$ cat src/rtl/game_flow_ctrl.sv
// game_flow_ctrl: top-level Tetris game sequencer.
//
// Walks the game through IDLE -> GENERATE_PIECE -> FALL -> LOCK -> CLEAR_ROW
// using pulse/done handshakes with the piece generator and the row-clear unit.
// It also keeps score, total lines, level, and the level-dependent gravity period.
//
// Optional feature macro: GAME_PAUSE_EN
//   When defined, this adds the pause_btn input and the PAUSE state.
//
// Ports:
//   clk            in   1   clock
//   rst_n          in   1   synchronous active-low reset
//   start_btn      in   1   start / restart pulse (IDLE and GAME_OVER only)
//   gen_done       in   1   piece generator finished spawning
//   spawn_blocked  in   1   spawn collision, qualified by gen_done
//   can_fall       in   1   active piece can move down one row
//   soft_drop      in   1   selects SOFT_PERIOD as the gravity period
//   clear_done     in   1   row-clear unit finished
//   pause_btn      in   1   pause toggle pulse (GAME_PAUSE_EN only)
//   lines_cleared  in   3   rows removed, qualified by clear_done
//   game_state     out  3   current state encoding
//   gen_req        out  1   spawn request pulse
//   fall_step      out  1   move-down pulse
//   lock_piece     out  1   merge-piece pulse
//   score          out 16   saturating score
//   lines          out 10   total lines, saturating at 999
//   level          out  4   level, saturating at 15
module game_flow_ctrl #(
    parameter int unsigned TICK_BASE       = 50_000_000,
    parameter int unsigned TICK_STEP       = 4_000_000,
    parameter int unsigned TICK_MIN        = 5_000_000,
    parameter int unsigned SOFT_PERIOD     = 2_500_000,
    parameter int unsigned LINES_PER_LEVEL = 10
) (
    input  logic        clk,
    input  logic        rst_n,
    input  logic        start_btn,
    input  logic        gen_done,
    input  logic        spawn_blocked,
    input  logic        can_fall,
    input  logic        soft_drop,
    input  logic        clear_done,
`ifdef GAME_PAUSE_EN
    input  logic        pause_btn,
`endif
    input  logic [2:0]  lines_cleared,
    output logic [2:0]  game_state,
    output logic        gen_req,
    output logic        fall_step,
    output logic        lock_piece,
    output logic [15:0] score,
    output logic [9:0]  lines,
    output logic [3:0]  level
);

    localparam int unsigned PER_MAX = (TICK_BASE > SOFT_PERIOD) ? TICK_BASE : SOFT_PERIOD;
    localparam int unsigned PER_W   = $clog2(PER_MAX + 1);
    localparam int unsigned PER_W1  = PER_W + 1;
    localparam int unsigned LTN_W   = $clog2(LINES_PER_LEVEL + 1);

    typedef enum logic [2:0] {
        S_IDLE      = 3'd0,
        S_GEN       = 3'd1,
        S_FALL      = 3'd2,
        S_LOCK      = 3'd3,
        S_CLEAR     = 3'd4,
        S_GAME_OVER = 3'd5,
        S_PAUSE     = 3'd6
    } state_t;

    state_t             state, state_nxt;
    logic               gen_req_nxt, fall_step_nxt, lock_piece_nxt;
    logic [15:0]        score_nxt;
    logic [9:0]         lines_nxt;
    logic [3:0]         level_nxt;
    logic [LTN_W-1:0]   ltn_q, ltn_nxt;
    logic [PER_W-1:0]   period_q, period_nxt;
    logic [PER_W-1:0]   tick_q, tick_nxt;

    logic               pause_req;

`ifdef GAME_PAUSE_EN
    assign pause_req = pause_btn;
`else
    assign pause_req = 1'b0;
`endif

    assign game_state = state;

    // Gravity tick detection; the >= compare lets a soft_drop edge take effect at once.
    logic [PER_W-1:0] active_period;
    logic             tick_hit;
    always_comb begin
        active_period = soft_drop ? PER_W'(SOFT_PERIOD) : period_q;
        tick_hit      = ({1'b0, tick_q} + PER_W1'(1)) >= {1'b0, active_period};
    end

    // Level period = max(TICK_BASE - level*TICK_STEP, TICK_MIN), computed signed.
    logic signed [40:0] per_calc;
    always_comb begin
        per_calc   = $signed(41'(TICK_BASE)) - $signed(41'(level) * 41'(TICK_STEP));
        period_nxt = (per_calc < $signed(41'(TICK_MIN))) ? PER_W'(TICK_MIN) : PER_W'(per_calc);
    end

    // Scoring and level arithmetic for a completed row clear.
    logic [2:0]  n_eff;
    logic [9:0]  pts;
    logic [14:0] add_pts;
    logic [16:0] score_sum;
    logic [10:0] lines_sum;
    int          ltn_v;
    logic [3:0]  level_v;
    always_comb begin
        n_eff = (lines_cleared > 3'd4) ? 3'd4 : lines_cleared;
        case (n_eff)
            3'd1:    pts = 10'd100;
            3'd2:    pts = 10'd300;
            3'd3:    pts = 10'd500;
            3'd4:    pts = 10'd800;
            default: pts = 10'd0;
        endcase
        add_pts   = 15'(pts) * (15'(level) + 15'd1);
        score_sum = 17'(score) + 17'(add_pts);
        lines_sum = 11'(lines) + 11'(n_eff);
        // At most a 4-line deficit, so five passes cover every multi-level jump.
        ltn_v   = int'(ltn_q) - int'(n_eff);
        level_v = level;
        for (int i = 0; i < 5; i++) begin
            if (ltn_v <= 0) begin
                ltn_v = ltn_v + int'(LINES_PER_LEVEL);
                if (level_v != 4'd15) begin
                    level_v = level_v + 4'd1;
                end
            end
        end
    end

    // Next-state and next-output logic.
    always_comb begin
        state_nxt      = state;
        gen_req_nxt    = 1'b0;
        fall_step_nxt  = 1'b0;
        lock_piece_nxt = 1'b0;
        score_nxt      = score;
        lines_nxt      = lines;
        level_nxt      = level;
        ltn_nxt        = ltn_q;
        tick_nxt       = tick_q;

        case (state)
            S_IDLE, S_GAME_OVER: begin
                if (start_btn) begin
                    state_nxt = S_GEN;
                    score_nxt = 16'd0;
                    lines_nxt = 10'd0;
                    level_nxt = 4'd0;
                    ltn_nxt   = LTN_W'(LINES_PER_LEVEL);
                end
            end
            S_GEN: begin
                if (gen_done) begin
                    if (spawn_blocked) begin
                        state_nxt = S_GAME_OVER;
                    end else begin
                        state_nxt = S_FALL;
                        tick_nxt  = '0;
                    end
                end
            end
            S_FALL: begin
                if (pause_req) begin
                    state_nxt = S_PAUSE;
                end else if (tick_hit) begin
                    tick_nxt = '0;
                    if (can_fall) begin
                        fall_step_nxt = 1'b1;
                    end else begin
                        state_nxt = S_LOCK;
                    end
                end else begin
                    tick_nxt = tick_q + PER_W'(1);
                end
            end
            S_LOCK: begin
                state_nxt = S_CLEAR;
            end
            S_CLEAR: begin
                if (clear_done) begin
                    state_nxt = S_GEN;
                    score_nxt = score_sum[16] ? 16'hFFFF : score_sum[15:0];
                    lines_nxt = (lines_sum > 11'd999) ? 10'd999 : lines_sum[9:0];
                    level_nxt = level_v;
                    ltn_nxt   = LTN_W'(ltn_v);
                end
            end
`ifdef GAME_PAUSE_EN
            S_PAUSE: begin
                if (pause_req) begin
                    state_nxt = S_FALL;
                end
            end
`endif
            default: begin
                state_nxt = S_IDLE;
            end
        endcase

        // Handshake pulses coincide with the first cycle of their state.
        gen_req_nxt    = (state_nxt == S_GEN) && (state != S_GEN);
        lock_piece_nxt = (state_nxt == S_LOCK) && (state != S_LOCK);
    end

    // State register.
    always_ff @(posedge clk) begin
        if (!rst_n) begin
            state <= S_IDLE;
        end else begin
            state <= state_nxt;
        end
    end

    // Datapath and output registers.
    always_ff @(posedge clk) begin
        if (!rst_n) begin
            gen_req    <= 1'b0;
            fall_step  <= 1'b0;
            lock_piece <= 1'b0;
            score      <= 16'd0;
            lines      <= 10'd0;
            level      <= 4'd0;
            ltn_q      <= LTN_W'(LINES_PER_LEVEL);
            period_q   <= PER_W'(TICK_BASE);
            tick_q     <= '0;
        end else begin
            gen_req    <= gen_req_nxt;
            fall_step  <= fall_step_nxt;
            lock_piece <= lock_piece_nxt;
            score      <= score_nxt;
            lines      <= lines_nxt;
            level      <= level_nxt;
            ltn_q      <= ltn_nxt;
            period_q   <= period_nxt;
            tick_q     <= tick_nxt;
        end
    end

endmodule

$ cat config.mk
export PLATFORM = ihp-sg13g2
export DESIGN_NAME = game_flow_ctrl
export DESIGN_NICKNAME = d
export VERILOG_FILES = /design/src/rtl/game_flow_ctrl.sv
export SDC_FILE = /design/constraint.sdc
export NUM_CORES = 1
export LEC_CHECK = 0
export ABC_CLOCK_PERIOD_IN_PS = 6700
export BUFFER_PORTS_ARGS = -buffer_cell sg13g2_buf_2
export CAP_MARGIN = 10
export CELL_PAD_IN_SITES_DETAIL_PLACEMENT = 0
export CELL_PAD_IN_SITES_GLOBAL_PLACEMENT = 2
export CORE_MARGIN = 22
export CORE_UTILIZATION = 43
export CTS_BUF_LIST = sg13g2_buf_4 sg13g2_buf_8
export DETAILED_ROUTE_END_ITERATION = 10
export MAX_ROUTING_LAYER = Metal4
export PLACE_DENSITY_LB_ADDON = 0.1
export SLEW_MARGIN = 0
export SYNTH_ARGS = -nofsm -noshare
export SYNTH_HDL_FRONTEND = slang
export SYNTH_SLANG_ARGS = --single-unit
$ cat constraint.sdc
create_clock -name clk -period 6.7 [get_ports clk]
set_clock_uncertainty 0.1 [all_clocks]
set_input_delay 1.005 -clock clk [delete_from_list [all_inputs] [get_ports clk]]
set_output_delay 1.005 -clock clk [all_outputs]
set_load 0.01 [all_outputs]
$ cat ihp-sg13g2_excerpts/config.mk
# From ihp-sg13g2/config.mk (excerpt)
# The design's config.mk overrides what is set with ?=.
export DONT_USE_CELLS += \
sg13g2_lgcp_1 \
sg13g2_sighold \
sg13g2_slgcp_1 \
sg13g2_dfrbp_2
export CORE_MARGIN ?= 17.5
export PLACE_DENSITY ?= 0.65
export MIN_ROUTING_LAYER    ?= Metal2
export MAX_ROUTING_LAYER    ?= Metal5
$ cat ihp-sg13g2_excerpts/tech.lef
# From ihp-sg13g2/lef/sg13g2_tech.lef (excerpt)
LAYER Metal1
  TYPE ROUTING ;
  DIRECTION HORIZONTAL ;
  PITCH 0.42 ;
  WIDTH 0.16 ;
END Metal1
LAYER Metal2
  TYPE ROUTING ;
  DIRECTION VERTICAL ;
  PITCH 0.48 ;
  WIDTH 0.20 ;
END Metal2
LAYER Metal3
  TYPE ROUTING ;
  DIRECTION HORIZONTAL ;
  PITCH 0.42 ;
  WIDTH 0.20 ;
END Metal3
LAYER Metal4
  TYPE ROUTING ;
  DIRECTION VERTICAL ;
  PITCH 0.48 ;
  WIDTH 0.20 ;
END Metal4
LAYER Metal5
  TYPE ROUTING ;
  DIRECTION HORIZONTAL ;
  PITCH 0.42 ;
  WIDTH 0.20 ;
END Metal5
# From ihp-sg13g2/lef/sg13g2_stdcell.lef (excerpt)
SITE CoreSite
  CLASS CORE ;
  SIZE 0.48 BY 3.78 ;
END CoreSite
$ cat ihp-sg13g2_excerpts/setRC.tcl
# From ihp-sg13g2/setRC.tcl (excerpt)
# kohm/um and pF/um, for estimates until the routed wires are extracted.
set_layer_rc -layer Metal2 -resistance 2.53519E-03 -capacitance 1.69121E-04
set_layer_rc -layer Metal3 -resistance 1.54329E-03 -capacitance 1.82832E-04
set_layer_rc -layer Metal4 -resistance 6.31424E-04 -capacitance 1.66454E-04
set_layer_rc -layer Metal5 -resistance 6.84051E-04 -capacitance 8.57431E-05
set_wire_rc -signal -resistance 2.07259E-03 -capacitance 1.73072E-04
set_wire_rc -clock -resistance 2.48603E-03 -capacitance 1.44812E-04
$ cat ihp-sg13g2_excerpts/cells.lib
/* Excerpt of the cell library that the flow read, with its values unchanged. It holds, for a
   selection of cell families, the type with the most instances after synthesis of run 1. Some cells
   of the worst setup path after layout of run 1 are included. Some of that path's arcs have their
   delay table, in full. Other cells, attributes and tables are omitted. */
/* ihp-sg13g2/lib/sg13g2_stdcell_typ_1p20V_25C.lib */
library (sg13g2_stdcell_typ_1p20V_25C) {
  delay_model : table_lookup;
  capacitive_load_unit (1,pf);
  leakage_power_unit : "1pW";
  time_unit : "1ns";
  voltage_unit : "1V";
  nom_temperature : 25;
  nom_voltage : 1.2;
  operating_conditions (sg13g2_stdcell_typ_1p20V_25C) {
    process : 1;
    temperature : 25;
    voltage : 1.2;
  }
  lu_table_template (TIMING_DELAY_7x7ds1) {
    variable_1 : input_net_transition;
    variable_2 : total_output_net_capacitance;
  }
  cell (sg13g2_and4_1) {
    area : 14.5152;
    pin (X) {
      direction : "output";
      function : "(A*B*C*D)";
      timing () {
        related_pin : "C";
        timing_sense : positive_unate;
        timing_type : combinational;
        cell_fall (TIMING_DELAY_7x7ds1) {
          index_1 ("0.0186, 0.0966, 0.174, 0.3294, 0.6408, 1.263, 2.5074");
          index_2 ("0.001, 0.0234, 0.039, 0.0648, 0.108, 0.18, 0.3");
          values ( \
            "0.072987, 0.131599, 0.166804, 0.2243, 0.32015, 0.479314, 0.744203", \
            "0.111721, 0.171103, 0.206437, 0.264028, 0.359763, 0.518955, 0.783803", \
            "0.138432, 0.19938, 0.234746, 0.292333, 0.388277, 0.547593, 0.81249", \
            "0.177515, 0.241537, 0.277022, 0.334739, 0.430552, 0.589979, 0.854883", \
            "0.231594, 0.303285, 0.33866, 0.396424, 0.491983, 0.651301, 0.916153", \
            "0.2974, 0.38138, 0.419438, 0.476439, 0.572571, 0.730713, 0.995697", \
            "0.374288, 0.477286, 0.519, 0.579649, 0.674604, 0.833855, 1.09852" \
          );
        }
      }
    }
    pin (A) {
      direction : "input";
      capacitance : 0.00236977;
    }
    pin (B) {
      direction : "input";
      capacitance : 0.00249579;
    }
    pin (C) {
      direction : "input";
      capacitance : 0.00249119;
    }
    pin (D) {
      direction : "input";
      capacitance : 0.00249915;
    }
  }
  cell (sg13g2_buf_1) {
    area : 7.2576;
    pin (X) {
      direction : "output";
      function : "A";
      timing () {
        related_pin : "A";
        timing_sense : positive_unate;
        timing_type : combinational;
        cell_rise (TIMING_DELAY_7x7ds1) {
          index_1 ("0.0186, 0.0966, 0.174, 0.3294, 0.6408, 1.263, 2.5074");
          index_2 ("0.001, 0.0234, 0.039, 0.0648, 0.108, 0.18, 0.3");
          values ( \
            "0.0497009, 0.115315, 0.158891, 0.230819, 0.350969, 0.551218, 0.884669", \
            "0.0829743, 0.149228, 0.192875, 0.26469, 0.385024, 0.585176, 0.91895", \
            "0.103788, 0.170779, 0.214343, 0.286279, 0.406452, 0.606907, 0.940268", \
            "0.132908, 0.202704, 0.246186, 0.317797, 0.437829, 0.63809, 0.971759", \
            "0.172056, 0.249008, 0.292117, 0.363637, 0.483223, 0.683356, 1.01661", \
            "0.224761, 0.315172, 0.358203, 0.429152, 0.5489, 0.747993, 1.08054", \
            "0.295565, 0.406667, 0.45348, 0.525325, 0.64542, 0.845755, 1.1786" \
          );
        }
      }
    }
    pin (A) {
      direction : "input";
      capacitance : 0.00226339;
    }
  }
  cell (sg13g2_dfrbpq_1) {
    area : 48.9888;
    cell_leakage_power : 510.516;
    pin (Q) {
      direction : "output";
      function : "IQ";
    }
    pin (CLK) {
      direction : "input";
      capacitance : 0.00276968;
    }
    pin (D) {
      direction : "input";
      capacitance : 0.00141962;
    }
    pin (RESET_B) {
      direction : "input";
      capacitance : 0.00508666;
    }
    ff (IQ,IQN) {
      clear : "RESET_B'";
      clocked_on : "CLK";
      next_state : "D";
    }
  }
  cell (sg13g2_nand2_1) {
    area : 7.2576;
    cell_leakage_power : 81.2456;
    pin (Y) {
      direction : "output";
      function : "!(A*B)";
    }
    pin (A) {
      direction : "input";
      capacitance : 0.00288593;
    }
    pin (B) {
      direction : "input";
      capacitance : 0.00297812;
    }
  }
  cell (sg13g2_nor2_1) {
    area : 7.2576;
    cell_leakage_power : 82.9235;
    pin (Y) {
      direction : "output";
      function : "!(A+B)";
    }
    pin (A) {
      direction : "input";
      capacitance : 0.00304068;
    }
    pin (B) {
      direction : "input";
      capacitance : 0.00291906;
    }
  }
  cell (sg13g2_o21ai_1) {
    area : 9.072;
    cell_leakage_power : 126.64;
    pin (Y) {
      direction : "output";
      function : "!((A1+A2)*B1)";
      timing () {
        related_pin : "A2";
        timing_sense : negative_unate;
        timing_type : combinational;
        cell_rise (TIMING_DELAY_7x7ds1) {
          index_1 ("0.0186, 0.0966, 0.174, 0.3294, 0.6408, 1.263, 2.5074");
          index_2 ("0.001, 0.0234, 0.039, 0.0648, 0.108, 0.18, 0.3");
          values ( \
            "0.0584838, 0.216364, 0.323736, 0.501108, 0.797254, 1.29094, 2.11355", \
            "0.0878974, 0.251992, 0.359716, 0.537206, 0.834034, 1.32767, 2.1505", \
            "0.108542, 0.286795, 0.394957, 0.572486, 0.869307, 1.3633, 2.186", \
            "0.138326, 0.351492, 0.466028, 0.646014, 0.942668, 1.43697, 2.25916", \
            "0.182284, 0.454787, 0.590403, 0.787454, 1.09313, 1.58775, 2.4096", \
            "0.246029, 0.602823, 0.773941, 1.01491, 1.36082, 1.8818, 2.7062", \
            "0.341258, 0.812032, 1.03885, 1.34698, 1.78162, 2.39048, 3.28783" \
          );
        }
      }
    }
    pin (A1) {
      direction : "input";
      capacitance : 0.00337155;
    }
    pin (A2) {
      direction : "input";
      capacitance : 0.0033406;
    }
    pin (B1) {
      direction : "input";
      capacitance : 0.00320963;
    }
  }
}
# Word level (Yosys, flattened, before mapping)
# Index checks and enable logic that the tools add are counted.
[op_classes]
n_addsub = 17
n_mul = 2
n_div = 0
n_lt_le_gt_ge = 9
n_eq_ne = 22
shift = 0
mux = 45
bitwise_logic = 1
n_reduce_logical = 10
[ops]
columns = ["operator", "n"]
rows = [
  ["$mux 26", 5],
  ["$le 32x1->1 const B", 4],
  ["$mux 32", 4],
  ["$add 32x5->32 const B", 3],
  ["$mux 4", 15],
  ["$pmux 26 s2", 1],
  ["$mux 16", 3],
  ["$pmux 10 s4", 1],
  ["$pmux 16 s2", 1],
  ["$mux 10", 3],
  ["$add 26x1->27 const B", 1],
  ["$ge 27x26->1", 1],
  ["$lt 27x24->1 const B", 1],
  ["$sub 26x26->27 const A", 1],
  ["$add 26x1->26 const B", 1],
  ["$mux 3", 7],
  ["$add 4x1->4 const B", 5],
  ["$ne 4x4->1 const B", 5],
  ["$pmux 10 s2", 1],
  ["$mul 4x14->18 const B", 1],
  ["$add 16x15->17", 1],
  ["$pmux 4 s2", 2],
  ["$eq 3x2->1 const B", 5],
  ["$mul 10x5->15", 1],
  ["other kinds (21)", 33],
]
[totals]
register_bits = 92
latchBits = 0
mem_bits_rw = 0
rom_bits = 0
output_inout_bits = 36
word_cells = 117
mem_count = 0

# Depth between registers and ports, before layout
# Gate-level depths: netlist of run 1.
[depth]
ltp_word = 19
mapped_depth = 20
mapped_depth_nobuf = 13

# Least setup slack after synthesis of run 1
# No wires, ideal clock.
[synth_path]
path_type = "input-to-reg"
from = "in lines_cleared[1]"
to = "reg score[13]"
setup_time_ns = 0.137
t_arrival_ns = 3.054
required_ns = 6.463
slack_ns = 3.409
cell_stages = 15
path_buffers = 3
path_cell_list = "buf_2 > buf_2 > nand2_1 > a221oi_1 > buf_4 > a221oi_1 > or4_2 > xor2_1 > o21ai_1 > a221oi_1 > and3_1 > or3_1 > mux2_1 > nor4_1 > a221oi_1"
[synth_via]
elab_chain_len = 9
elab_cells_between_ends = 12
classes_between = "1 x add/sub; 1 x mul; 1 x order compare; 4 x eq/ne; 5 x mux"
[synth_rtl]
columns = ["item", "line_no", "text"]
rows = [
  ["start: declaration", "46", "input logic [2:0] lines_cleared,"],
  ["$gt 3x3->1", "114", "n_eff = (lines_cleared > 3'd4) ? 3'd4 : lines_cleared;"],
  ["$mux 3 (*)", "114", ""],
  ["$eq 3x3->1 (tied with other cells)", "115", "case (n_eff)"],
  ["$pmux 10 s4 (*)", "115", ""],
  ["$mul 10x5->15 (*)", "122", "add_pts = 15'(pts) * (15'(level) + 15'd1);"],
  ["$add 16x15->17 (*)", "123", "score_sum = 17'(score) + 17'(add_pts);"],
  ["$mux 16 (*)", "190", "score_nxt = score_sum[16] ? 16'hFFFF : score_sum[15:0];"],
  ["$mux 16 (*)", "188", "if (clear_done) begin"],
  ["$pmux 16 s2 (*)", "150", "case (state)"],
  ["end signal: assignment", "238", "score <= score_nxt;"],
  ["end: declaration", "51", "output logic [15:0] score,"],
]
# Every way passes the cells marked *; elsewhere a longest branch is shown, timed or not. The select of a mux whose other input is x is not followed.
# A chain may end at the register's enable or synchronous reset.

# Final worst setup path of run 1
[layout_path]
from = "in lines_cleared[0]"
to = "reg score[11]"
# Same word-level chain as after synthesis.

# Use of the excerpt's cells after synthesis of run 1
[synth_cells_by_type]
columns = ["cell_type", "n", "area_um2"]
rows = [
  ["o21ai_1", 128, 1161.2],
  ["nand2_1", 109, 791.1],
  ["nor2_1", 100, 725.8],
  ["dfrbpq_1", 84, 4115.1],
  ["buf_1", 77, 558.8],
  ["and4_1", 7, 101.6],
  ["other types (31)", 573, 6004.0],
  ["total", 1078, 13457.6],
]

# Slew, load and delay along the final worst setup path of run 1
# Extracted parasitics: loads include the wires, and delays are computed at the effective capacitance, not at the whole load.
[layout_launch]
path_type = "input-to-reg"
port_arrival_ns = 1.0050
[layout_arcs]
columns = ["cell_type", "pins", "edge_in_out", "wire_delay_in_ns", "input_slew_ns", "fanout", "output_load_pF", "arc_delay_ns", "out_arrival_ns"]
rows = [
  ["buf_2", "A -> X", "rise -> rise", 0.0001, 0.0002, 5, 0.0199, 0.0759, 1.0810],
  ["buf_1", "A -> X", "rise -> rise", 0.0003, 0.0497, 8, 0.0325, 0.1540, 1.2353],
  ["buf_1", "A -> X", "rise -> rise", 0.0007, 0.1382, 7, 0.0385, 0.2028, 1.4388],
  ["nor2b_2", "B_N -> Y", "rise -> rise", 0.0003, 0.1623, 6, 0.0290, 0.2210, 1.6601],
  ["nand3_1", "A -> Y", "rise -> fall", 0.0004, 0.1463, 4, 0.0200, 0.2150, 1.8755],
  ["xnor2_1", "B -> Y", "fall -> fall", 0.0002, 0.1974, 3, 0.0101, 0.1680, 2.0438],
  ["and4_1", "C -> X", "fall -> fall", 0.0001, 0.0903, 3, 0.0097, 0.1317, 2.1755],
  ["or4_2", "A -> X", "fall -> fall", 0.0000, 0.0455, 2, 0.0120, 0.2660, 2.4415],
  ["xor2_1", "B -> X", "fall -> rise", 0.0001, 0.0660, 5, 0.0249, 0.2110, 2.6526],
  ["o21ai_1", "A1 -> Y", "rise -> fall", 0.0002, 0.2274, 3, 0.0115, 0.1560, 2.8089],
  ["a221oi_1", "B2 -> Y", "fall -> rise", 0.0001, 0.1053, 3, 0.0111, 0.2292, 3.0382],
  ["and3_1", "A -> X", "rise -> rise", 0.0001, 0.2009, 2, 0.0118, 0.1884, 3.2267],
  ["nor3_2", "B -> Y", "rise -> fall", 0.0002, 0.0676, 5, 0.0312, 0.0859, 3.3128],
  ["a21oi_2", "B1 -> Y", "fall -> rise", 0.0004, 0.0686, 6, 0.0244, 0.1297, 3.4429],
  ["buf_1", "A -> X", "rise -> rise", 0.0001, 0.1330, 8, 0.0414, 0.2088, 3.6519],
  ["nor3_1", "A -> Y", "rise -> fall", 0.0007, 0.1740, 1, 0.0039, 0.0883, 3.7410],
  ["o21ai_1", "A2 -> Y", "fall -> rise", 0.0000, 0.0575, 1, 0.0032, 0.0887, 3.8298],
]
[layout_capture]
t_arrival_ns = 3.8298
required_ns = 6.7002
slack_ns = 2.8705

==> metrics.md, run 1 <==
| Metric | Value |
|---|---|
| Largest net degree at the start of global routing | `17` |
| Crit Path Class | `primary input to flop` |
| Final Setup Violations | `0` |
| Starting Density | `0.438` |
| Req. time, crit path | `6700 ps` |
| Leakage power | `1040 nW` |
| Period utilisation layout | `0.572` |
| Failing checks | `max-fanout violations` |
| Sequential area share after synthesis | `0.306` |
| Pins over their fanout limit | `1` |
| HPWL Detailed | `23600 um` |
| Inst Count DP | `1176` |
| Max-Cap Viols | `0` |
| PortBufs | `46` |
| CP arrival | `3830 ps` |
| Comb pwr share | `0.073` |
| Core outline area | `30700 sq um` |
| Seq pwr share | `0.616` |
| Ys flop type | `dfrbpq_1` |
| Starting DRC count in detailed routing | `459` |
| Pins Over Slew Limit | `0` |
| Worst min-delay path class | `flop to flop` |
| Max rail drop VDD | `5.64 mV` |
| Die area | `48800 sq um` |
| CTS max path bufs | `2` |
| First drt pass iteration count | `4` |
| Initial antenna violation count | `0` |
| Residual DRC | `0` |
| H-tree depth | `4` |
| CTS sink cnt | `84` |
| Overall power | `0.00109 W` |
| All-layer global routing usage | `0.116` |
| PwrDens | `75.1 nW/um^2` |
| TNS Setup | `0 ps` |
| Worst Setup End Kind | `flop` |
| N_diodes | `0` |
| Share of layout cells above drive strength 1 | `0.0598` |
| Min cycle time layout | `3830 ps` |
| Startpoint types | `primary input` |
| WHS | `159 ps` |
| Clock Power Share | `0.311` |
| Die H | `221 um` |
| Wire per inst | `24.9 um` |
| Average size of a mapped cell | `12.5 sq um` |
| Vias | `7598` |
| Mapped Cells | `1078` |
| Least-Margin Pin Slew | `541 ps` |
| Synth Cell Area | `13500 sq um` |
| Fin nets | `1206` |
| Vias in the first global route | `7524` |
| Die W | `221 um` |
| DRT Wirelength | `30100 um` |
| Status | `complete, but fails checks` |
| Distinct cells, synth | `37` |
| P_int | `0.000886 W` |
| Top achievable clock speed | `261 MHz` |
| YS warnings | `1` |
| Post-Layout Cell Count | `1205` |
| Routability cong. | `0.627` |
| Overflow after GRT | `0` |
| TritonCTS clock tree | `done` |
| Tapcells | `0` |
| Synth-to-layout area growth | `7.99%` |
| First-pass GRT wire length | `47900 um` |
| Worst-path maximum fanout | `8` |
| Resized Gates After CTS | `0` |
| CTS Buf Count | `17` |
| Synthesis-stage register bit count | `84` |
| Rel. slew slack | `0.784` |
| Final ANT Viol Nets | `0` |
| Drt via density | `6.31` |
| Sw power | `0.000205 W` |
| RSZ-0062 raised after global routing | `false` |
| Total count of hold-check failures in the final report | `0` |
| CTS clk-pin slew, worst paths | `30 ps` |
| Std-Cell Rows | `46` |
| Hold Buf Count CTS | `0` |
| Layout Utilization | `0.473` |
| Root Driver | `buf_8` |
| Sw frac | `0.188` |
| Fillers | `1986` |
| Setup Buffers After CTS | `0` |
| I/O Pins | `47` |
| Worst skew pair latency | `240 ps` |
## power by group through the flow
stage,Sequential (W),Clock [W],Combinational [W]
CTS,0.000672,0.000352,0.0000799
global route,0.000672,0.000370,0.0000914
global placement,0.000679,0,0.0000798
detailed placement,0.000679,0,0.0000795
floorplan,0.000678,0,0.0000585
finish,0.000672,0.000340,0.0000802
## placed cells by master, fill, tap and decap left out
cell type and count:
or4_1 5, nor4_2 2, tiehi 84, a21oi_1 75
and2_1 24, a21o_1 23, buf_8 17, inv_2 2
inv_1 63, nand3b_1 6, nand2_1 109, nor2b_2 1
buf_2 46, mux2_1 7, a22oi_1 43, or4_2 1
dfrbpq_1 84, or2_1 22, a221oi_1 29, nand3_1 51
and3_1 8, or3_1 8, nor3_2 1, a21oi_2 2
and4_1 7, xor2_1 11, nor2b_1 22, nand4_1 16
nor3_1 52, nand2b_1 25, xnor2_1 40, nor4_1 12
buf_1 79, nor2_1 100, o21ai_1 128
## cells in the mapped netlist (23+ instances only)
master	count	area, sq um
nand2_1	109	791
buf_1	77	559
xnor2_1	40	581
a221oi_1	29	421
nand3_1	51	463
dfrbpq_1	84	4120
inv_1	51	278
a21o_1	23	292
a21oi_1	75	680
a22oi_1	43	466
nor2_1	100	726
nand2b_1	25	227
o21ai_1	128	1160
and2_1	24	218
nor3_1	52	472
## cell families after synthesis
| group | share of synthesized area |
|---|---|
| muxes | 0.00944 |
| and+or+nand+nor | 0.308 |
| other | 0.000539 |
| buffers and inverters | 0.0948 |
| xor gates and xnor gates | 0.0550 |
| AOI/OAI and AO/OA | 0.227 |
| DFF | 0.306 |
## per-stage QoR
step                      area [sq um]  setup WS, ps
final                            14500          2870
after global routing             14500          2550
after CTS                        14500          2890
after detailed placement         14100          2650
after global placement           14100          2730
after floorplan                  14100          3410
## worst paths after layout
kind              slack [ps]  cells past startpoint      endpoint              from
setup reg to reg        2960                     17     tick_q[4]         tick_q[1]
setup / recovery        2870                     17     score[11]  lines_cleared[0]
hold / removal           160                      1  period_q[12]          level[2]
hold reg to reg          160                      1  period_q[12]          level[2]
## cell type report
cell class	instances	area, sq um	share of cell area
clock inverter	12	65.3	0.00449
multi-input combinational	830	8060	0.555
clock buffer	17	401	0.0276
inverter	53	292	0.0201
timing repair buffer	125	991	0.0682
sequential	84	4120	0.283
tie	84	610	0.0419
## registers in the layout (all words and copies together) (netlist names)
name        flops
ltn_q           4
lines          10
period_q       19
score          15
tick_q         26
gen_req         1
game_state      3
fall_step       1
lock_piece      1
level           4
## critical path: stages
cell and delay, ps:
buf_2 80, buf_1 150, buf_1 200, nor2b_2 220
nand3_1 220, xnor2_1 170, and4_1 130, or4_2 270
xor2_1 210, o21ai_1 160, a221oi_1 230, and3_1 190
nor3_2 90, a21oi_2 130, buf_1 210, nor3_1 90
o21ai_1 90
## metal layers
metal   wire length [um]  part of all wire  global-route usage
Metal5                 0                 0                   -
Metal4              1110             0.037             0.00155
Metal3             12600              0.42               0.126
Metal2             16300              0.54               0.217
Note: power is estimated with default switching activity, not from simulation.
==> run 2: changes to the inputs <==
--- a/config.mk
+++ b/config.mk
@@ -5,13 +5,13 @@
 export SDC_FILE = /design/constraint.sdc
 export NUM_CORES = 1
 export LEC_CHECK = 0
-export ABC_CLOCK_PERIOD_IN_PS = 6700
+export ABC_CLOCK_PERIOD_IN_PS = 3680
 export BUFFER_PORTS_ARGS = -buffer_cell sg13g2_buf_2
 export CAP_MARGIN = 10
 export CELL_PAD_IN_SITES_DETAIL_PLACEMENT = 0
 export CELL_PAD_IN_SITES_GLOBAL_PLACEMENT = 2
 export CORE_MARGIN = 22
-export CORE_UTILIZATION = 43
+export CORE_UTILIZATION = 40
 export CTS_BUF_LIST = sg13g2_buf_4 sg13g2_buf_8
 export DETAILED_ROUTE_END_ITERATION = 10
 export MAX_ROUTING_LAYER = Metal4
==> constraint.sdc (replaced) <==
create_clock -name clk -period 3.68 [get_ports clk]
set_clock_uncertainty 0.1 [all_clocks]
set_input_delay 0.552 -clock clk [delete_from_list [all_inputs] [get_ports clk]]
set_output_delay 0.552 -clock clk [all_outputs]
set_load 0.01 [all_outputs]
==> metrics.md, run 2 (synthesis results as in run 1) <==
| Metric | Value |
|---|---|
| GR Util Metal2 | `0.211` |
| Status | `complete, but fails checks` |
| GRT Metal4 Usage | `0.00223` |
| Final ANT Viol Nets | `0` |
| Final Setup Violations | `0` |
| First drt pass iteration count | `4` |
| Drt via density | `6.27` |
| Largest registers | `tick_q x26, period_q x19, score x15` |
| Max-Cap Viols | `0` |
| Worst min-delay path class | `flop to flop` |
| Hold Buf Count CTS | `0` |
| Top achievable clock speed | `305 MHz` |
| PortBufs | `46` |
| Leakage power | `1180 nW` |
| I/O Pins | `47` |
| TNS Setup | `0 ps` |
| Residual DRC | `0` |
| CTS sink cnt | `84` |
| Crit Path Class | `flop to flop` |
| Routability cong. | `0.599` |
| Vias | `7650` |
| CTS clk-pin slew, worst paths | `30 ps` |
| Metal3 Use GR | `0.123` |
| Die H | `227 um` |
| Rel. slew slack | `0.780` |
| Share of layout cells above drive strength 1 | `0.0615` |
| CTS max path bufs | `2` |
| Worst Setup End Kind | `flop` |
| Resized Gates After CTS | `0` |
| PwrDens | `135 nW/um^2` |
| Period utilisation layout | `0.891` |
| Overflow after GRT | `0` |
| CP arrival | `3280 ps` |
| Starting Density | `0.406` |
| All-layer global routing usage | `0.113` |
| Tapcells | `0` |
| Setup ws final | `403 ps` |
| RSZ-0062 raised after global routing | `false` |
| Hold Crit Depth | `2` |
| Starting DRC count in detailed routing | `369` |
| Biggest register | `tick_q` |
| Root Driver | `buf_8` |
| Fin nets | `1221` |
| Largest net degree at the start of global routing | `17` |
| N_diodes | `0` |
| Req. time, crit path | `3680 ps` |
| Die W | `227 um` |
| Setup Buffers After CTS | `0` |
| Largest register FFs | `26` |
| Most common cell after layout, fill and taps aside | `o21ai_1` |
| Max rail drop VDD | `3.47 mV` |
| Fillers | `2228` |
| Pins Over Slew Limit | `0` |
| HPWL Detailed | `24500 um` |
| DRT Wirelength | `31100 um` |
| Min cycle time layout | `3280 ps` |
| Worst-path maximum fanout | `8` |
| Die area | `51700 sq um` |
| Vias in the first global route | `7681` |
| Dpl ws | `276 ps` |
| Startpoint types | `flop` |
| CTS Buf Count | `17` |
| Failing checks | `max-fanout violations` |
| Pins over their fanout limit | `1` |
| Highest-count cells in the layout ignoring fill and taps | `128 x o21ai_1, 109 x nand2_1, 100 x nor2_1` |
| TritonCTS clock tree | `done` |
| Wire per inst | `25.5 um` |
| GR peak layer | `Metal2` |
| Std-Cell Rows | `48` |
| Core outline area | `33200 sq um` |
| R2r worst-path depth | `16` |
| Worst skew pair latency | `230 ps` |
| Initial antenna violation count | `0` |
| Synth-to-layout area growth | `8.84%` |
| Least-Margin Pin Slew | `552 ps` |
| Total count of hold-check failures in the final report | `0` |
| First-pass GRT wire length | `49400 um` |
| H-tree depth | `4` |
-- run 2: cell count changes in the layout (fill, tap and decap cells not counted) --
cell | before | now
buf_2 | 46 | 49
buf_1 | 79 | 91
-- run 2: layout make-up --
class | instances | area [sq um] | area share
multi-input combinational | 830 | 8060 | 0.550
sequential | 84 | 4120 | 0.281
timing repair buffer | 140 | 1100 | 0.0754
tie | 84 | 610 | 0.0416
clock buffer | 17 | 401 | 0.0274
inverter | 53 | 292 | 0.0199
clock inverter | 12 | 65.3 | 0.00446
-- run 2: per-layer routing --
layer,share of wire,wire (um),vias up
Metal1,-,-,3994
Metal2,0.54,16700,3506
Metal3,0.43,13200,150
Metal4,0.036,1110,0
Metal5,0,0,-
-- run 2: worst paths after layout --
kind / from / endpoint / slack [ps]
worst max-delay path: tick_q[1] / tick_q[16] / 400
worst min-delay path: score[1] / score[1] / 200
worst max register to register: tick_q[1] / tick_q[16] / 400
worst min register to register: score[1] / score[1] / 200
-- run 2: power breakdown --
part | total [W] | internal (W) | switching [W]
clock network | 0.000610 | 0.000346 | 0.000263
logic | 0.000150 | 0.0000470 | 0.000103
registers | 0.00122 | 0.00122 | 0.00000345
total | 0.00198 | 0.00161 | 0.000369
-- run 2: worst max-delay path, cell delays in order (launching register included) --
cell and delay [ps]:
dfrbpq_1 260, and4_1 280, and4_1 270, nand4_1 270, buf_2 190, nor4_1 270, xnor2_1 170, a22oi_1 100
a21o_1 120, and4_1 90, o21ai_1 60, a22oi_1 130, nor3_1 160, buf_1 230, buf_1 230, a21oi_1 110
o21ai_1 90
-- run 2: per-stage QoR --
step                      hold slack, ps  instance area [sq um]   util  power (W)  std cells
final                                202                  14600  0.441    0.00198       1220
after global routing                 240                  14600  0.441    0.00206       1220
after CTS                            209                  14600  0.441    0.00201       1220
after detailed placement             199                  14200  0.427    0.00138       1191
after global placement               200                  14200  0.427    0.00139       1191
after floorplan                      191                  14100      -    0.00134       1161
==> run 3: changes to the inputs <==
--- a/config.mk
+++ b/config.mk
@@ -11,12 +11,11 @@
 export CELL_PAD_IN_SITES_DETAIL_PLACEMENT = 0
 export CELL_PAD_IN_SITES_GLOBAL_PLACEMENT = 2
 export CORE_MARGIN = 22
-export CORE_UTILIZATION = 40
-export CTS_BUF_LIST = sg13g2_buf_4 sg13g2_buf_8
+export CORE_UTILIZATION = 39
 export DETAILED_ROUTE_END_ITERATION = 10
 export MAX_ROUTING_LAYER = Metal4
 export PLACE_DENSITY_LB_ADDON = 0.1
-export SLEW_MARGIN = 0
+export REMOVE_ABC_BUFFERS = 1
 export SYNTH_ARGS = -nofsm -noshare
 export SYNTH_HDL_FRONTEND = slang
 export SYNTH_SLANG_ARGS = --single-unit
==> metrics.md, run 3 (synthesis results as in run 1) <==
| Metric | Value |
|---|---|
| Status | `complete, but fails checks` |
| Failing checks | `max-fanout violations` |
| CP startpoint | `lines_cleared[2]` |
| All-layer global routing usage | `0.111` |
| Seq pwr share | `0.521` |
| Post-Layout Cell Count | `1219` |
| DRT Wirelength | `31000 um` |
| Drt via density | `6.29` |
| Die W | `230 um` |
| N_diodes | `0` |
| Least-Margin Pin Slew | `518 ps` |
| Die H | `230 um` |
| Fillers | `2236` |
| R2R Path End | `score[4]` |
| DR WL Metal4 | `793 um` |
| CP arrival | `3290 ps` |
| Root Driver | `buf_8` |
| Starting DRC count in detailed routing | `336` |
| Crit Path Class | `primary input to flop` |
| Wire per inst | `25.5 um` |
| Min cycle time layout | `3220 ps` |
| Std-Cell Rows | `48` |
| Hold Buf Count CTS | `0` |
| Synth-to-layout area growth | `11.4%` |
| Worst skew pair latency | `300 ps` |
| Fin nets | `1220` |
| Highest-count cells in the layout ignoring fill and taps | `128 x o21ai_1, 109 x nand2_1, 100 x nor2_1` |
| I/O Pins | `47` |
| Startpoint types | `primary input` |
| Most common cell after layout, fill and taps aside | `o21ai_1` |
| Routability cong. | `0.612` |
| CTS max path bufs | `2` |
| R2r worst-path depth | `16` |
| TritonCTS clock tree | `done` |
| Tapcells | `0` |
| Core outline area | `33600 sq um` |
| CTS sink cnt | `84` |
| Inst Count DP | `1190` |
| Setup Buffers After CTS | `0` |
| Biggest register | `tick_q` |
| Final Setup Violations | `0` |
| Largest registers | `tick_q x26, period_q x19, score x15` |
| Reg2reg start | `level[1]` |
| PwrDens | `157 nW/um^2` |
| Top achievable clock speed | `310 MHz` |
| First drt pass iteration count | `5` |
| Pins Over Slew Limit | `0` |
| Die area | `52800 sq um` |
| Starting Density | `0.400` |
| Critical Path End | `score[4]` |
| Worst min-delay path class | `flop to flop` |
| CTS Buf Count | `17` |
| Total count of hold-check failures in the final report | `0` |
| Sw power | `0.000424 W` |
| Resized Gates After CTS | `0` |
| Max-Cap Viols | `0` |
| Largest net degree at the start of global routing | `17` |
| TNS Setup | `0 ps` |
| PortBufs | `46` |
| RSZ-0062 raised after global routing | `false` |
| R2R Setup Slk | `460 ps` |
| HPWL Detailed | `24300 um` |
| Residual DRC | `0` |
| First-pass GRT wire length | `49000 um` |
| Largest register FFs | `26` |
| Metal2 wire length | `17000 um` |
| Share of layout cells above drive strength 1 | `0.0607` |
| Sw frac | `0.180` |
| Pins over their fanout limit | `1` |
| Overflow after GRT | `0` |
| Metal3 Routed Length | `13200 um` |
| Clock Power Share | `0.416` |
| Leakage power | `1190 nW` |
| Initial antenna violation count | `0` |
| Req. time, crit path | `3750 ps` |
| Max rail drop VDD | `8.38 mV` |
| Rel. slew slack | `0.794` |
| H-tree depth | `4` |
| Worst-path maximum fanout | `8` |
| Vias | `7667` |
| Period utilisation layout | `0.875` |
| Vias in the first global route | `7682` |
| Comb pwr share | `0.063` |
| Final ANT Viol Nets | `0` |
| Worst Setup End Kind | `flop` |
| P_int | `0.00193 W` |
| CTS clk-pin slew, worst paths | `30 ps` |
-- run 3: changes by cell type in the layout (fill, tap and decap cells not counted) --
cell,previous run,this run
buf_16,0,16
buf_8,17,1
buf_2,49,48
-- run 3: final cells by class --
class                           instances  area, sq um  area share
Multi-Input combinational cell        830         8060       0.538
Tie cell                               84          610      0.0407
Timing Repair Buffer                  139         1100      0.0731
Clock buffer                           17          749      0.0500
Clock inverter                         12         65.3     0.00436
Sequential cell                        84         4120       0.275
Inverter                               53          292      0.0195
-- run 3: power groups by stage --
stage                      logic, W  clock network (W)  registers, W
after global routing       0.000166            0.00104       0.00123
final                      0.000148           0.000980       0.00123
after CTS                  0.000147            0.00100       0.00123
after global placement     0.000147                  0       0.00124
after floorplan           0.0000864                  0       0.00124
after detailed placement   0.000146                  0       0.00124
-- run 3: metal layers --
layer,vias to the layer above,part of all wire,global-route usage
Metal2,3540,0.55,0.207
Metal3,143,0.43,0.121
Metal4,0,0.026,0.000338
Metal1,3984,-,-
Metal5,-,0,-
-- run 3: worst min-delay path by stage --
stage | slack (ps) | cells after the start | end | start
after floorplan | 190 | 2 | tick_q[3] | tick_q[3]
after global placement | 210 | 2 | tick_q[21] | tick_q[21]
after detailed placement | 210 | 2 | tick_q[21] | tick_q[21]
after CTS | 220 | 2 | tick_q[21] | tick_q[21]
after global routing | 250 | 2 | lines[2] | lines[2]
final | 220 | 2 | tick_q[21] | tick_q[21]
-- run 3: worst max-delay path, cell delays in order --
cell and delay (ps):
buf_2 90, buf_1 150, inv_1 160, nand2_1 80, a221oi_1 320, a221oi_1 200
or4_2 300, xor2_1 210, o21ai_1 170, a221oi_1 230, and3_1 180, nor3_2 80
a21oi_2 170, buf_1 230, nor3_1 90, o21ai_1 90
-- run 3: per-stage QoR --
stage	cell area, sq um	hold slack, ps	power, W	setup WS, ps	util
floorplan	13100	191	0.00132	444	-
global placement	14200	206	0.00138	275	0.422
detailed placement	14200	212	0.00138	187	0.422
CTS	15000	222	0.00238	480	0.446
global route	15000	255	0.00243	124	0.446
finish	15000	220	0.00235	458	0.446
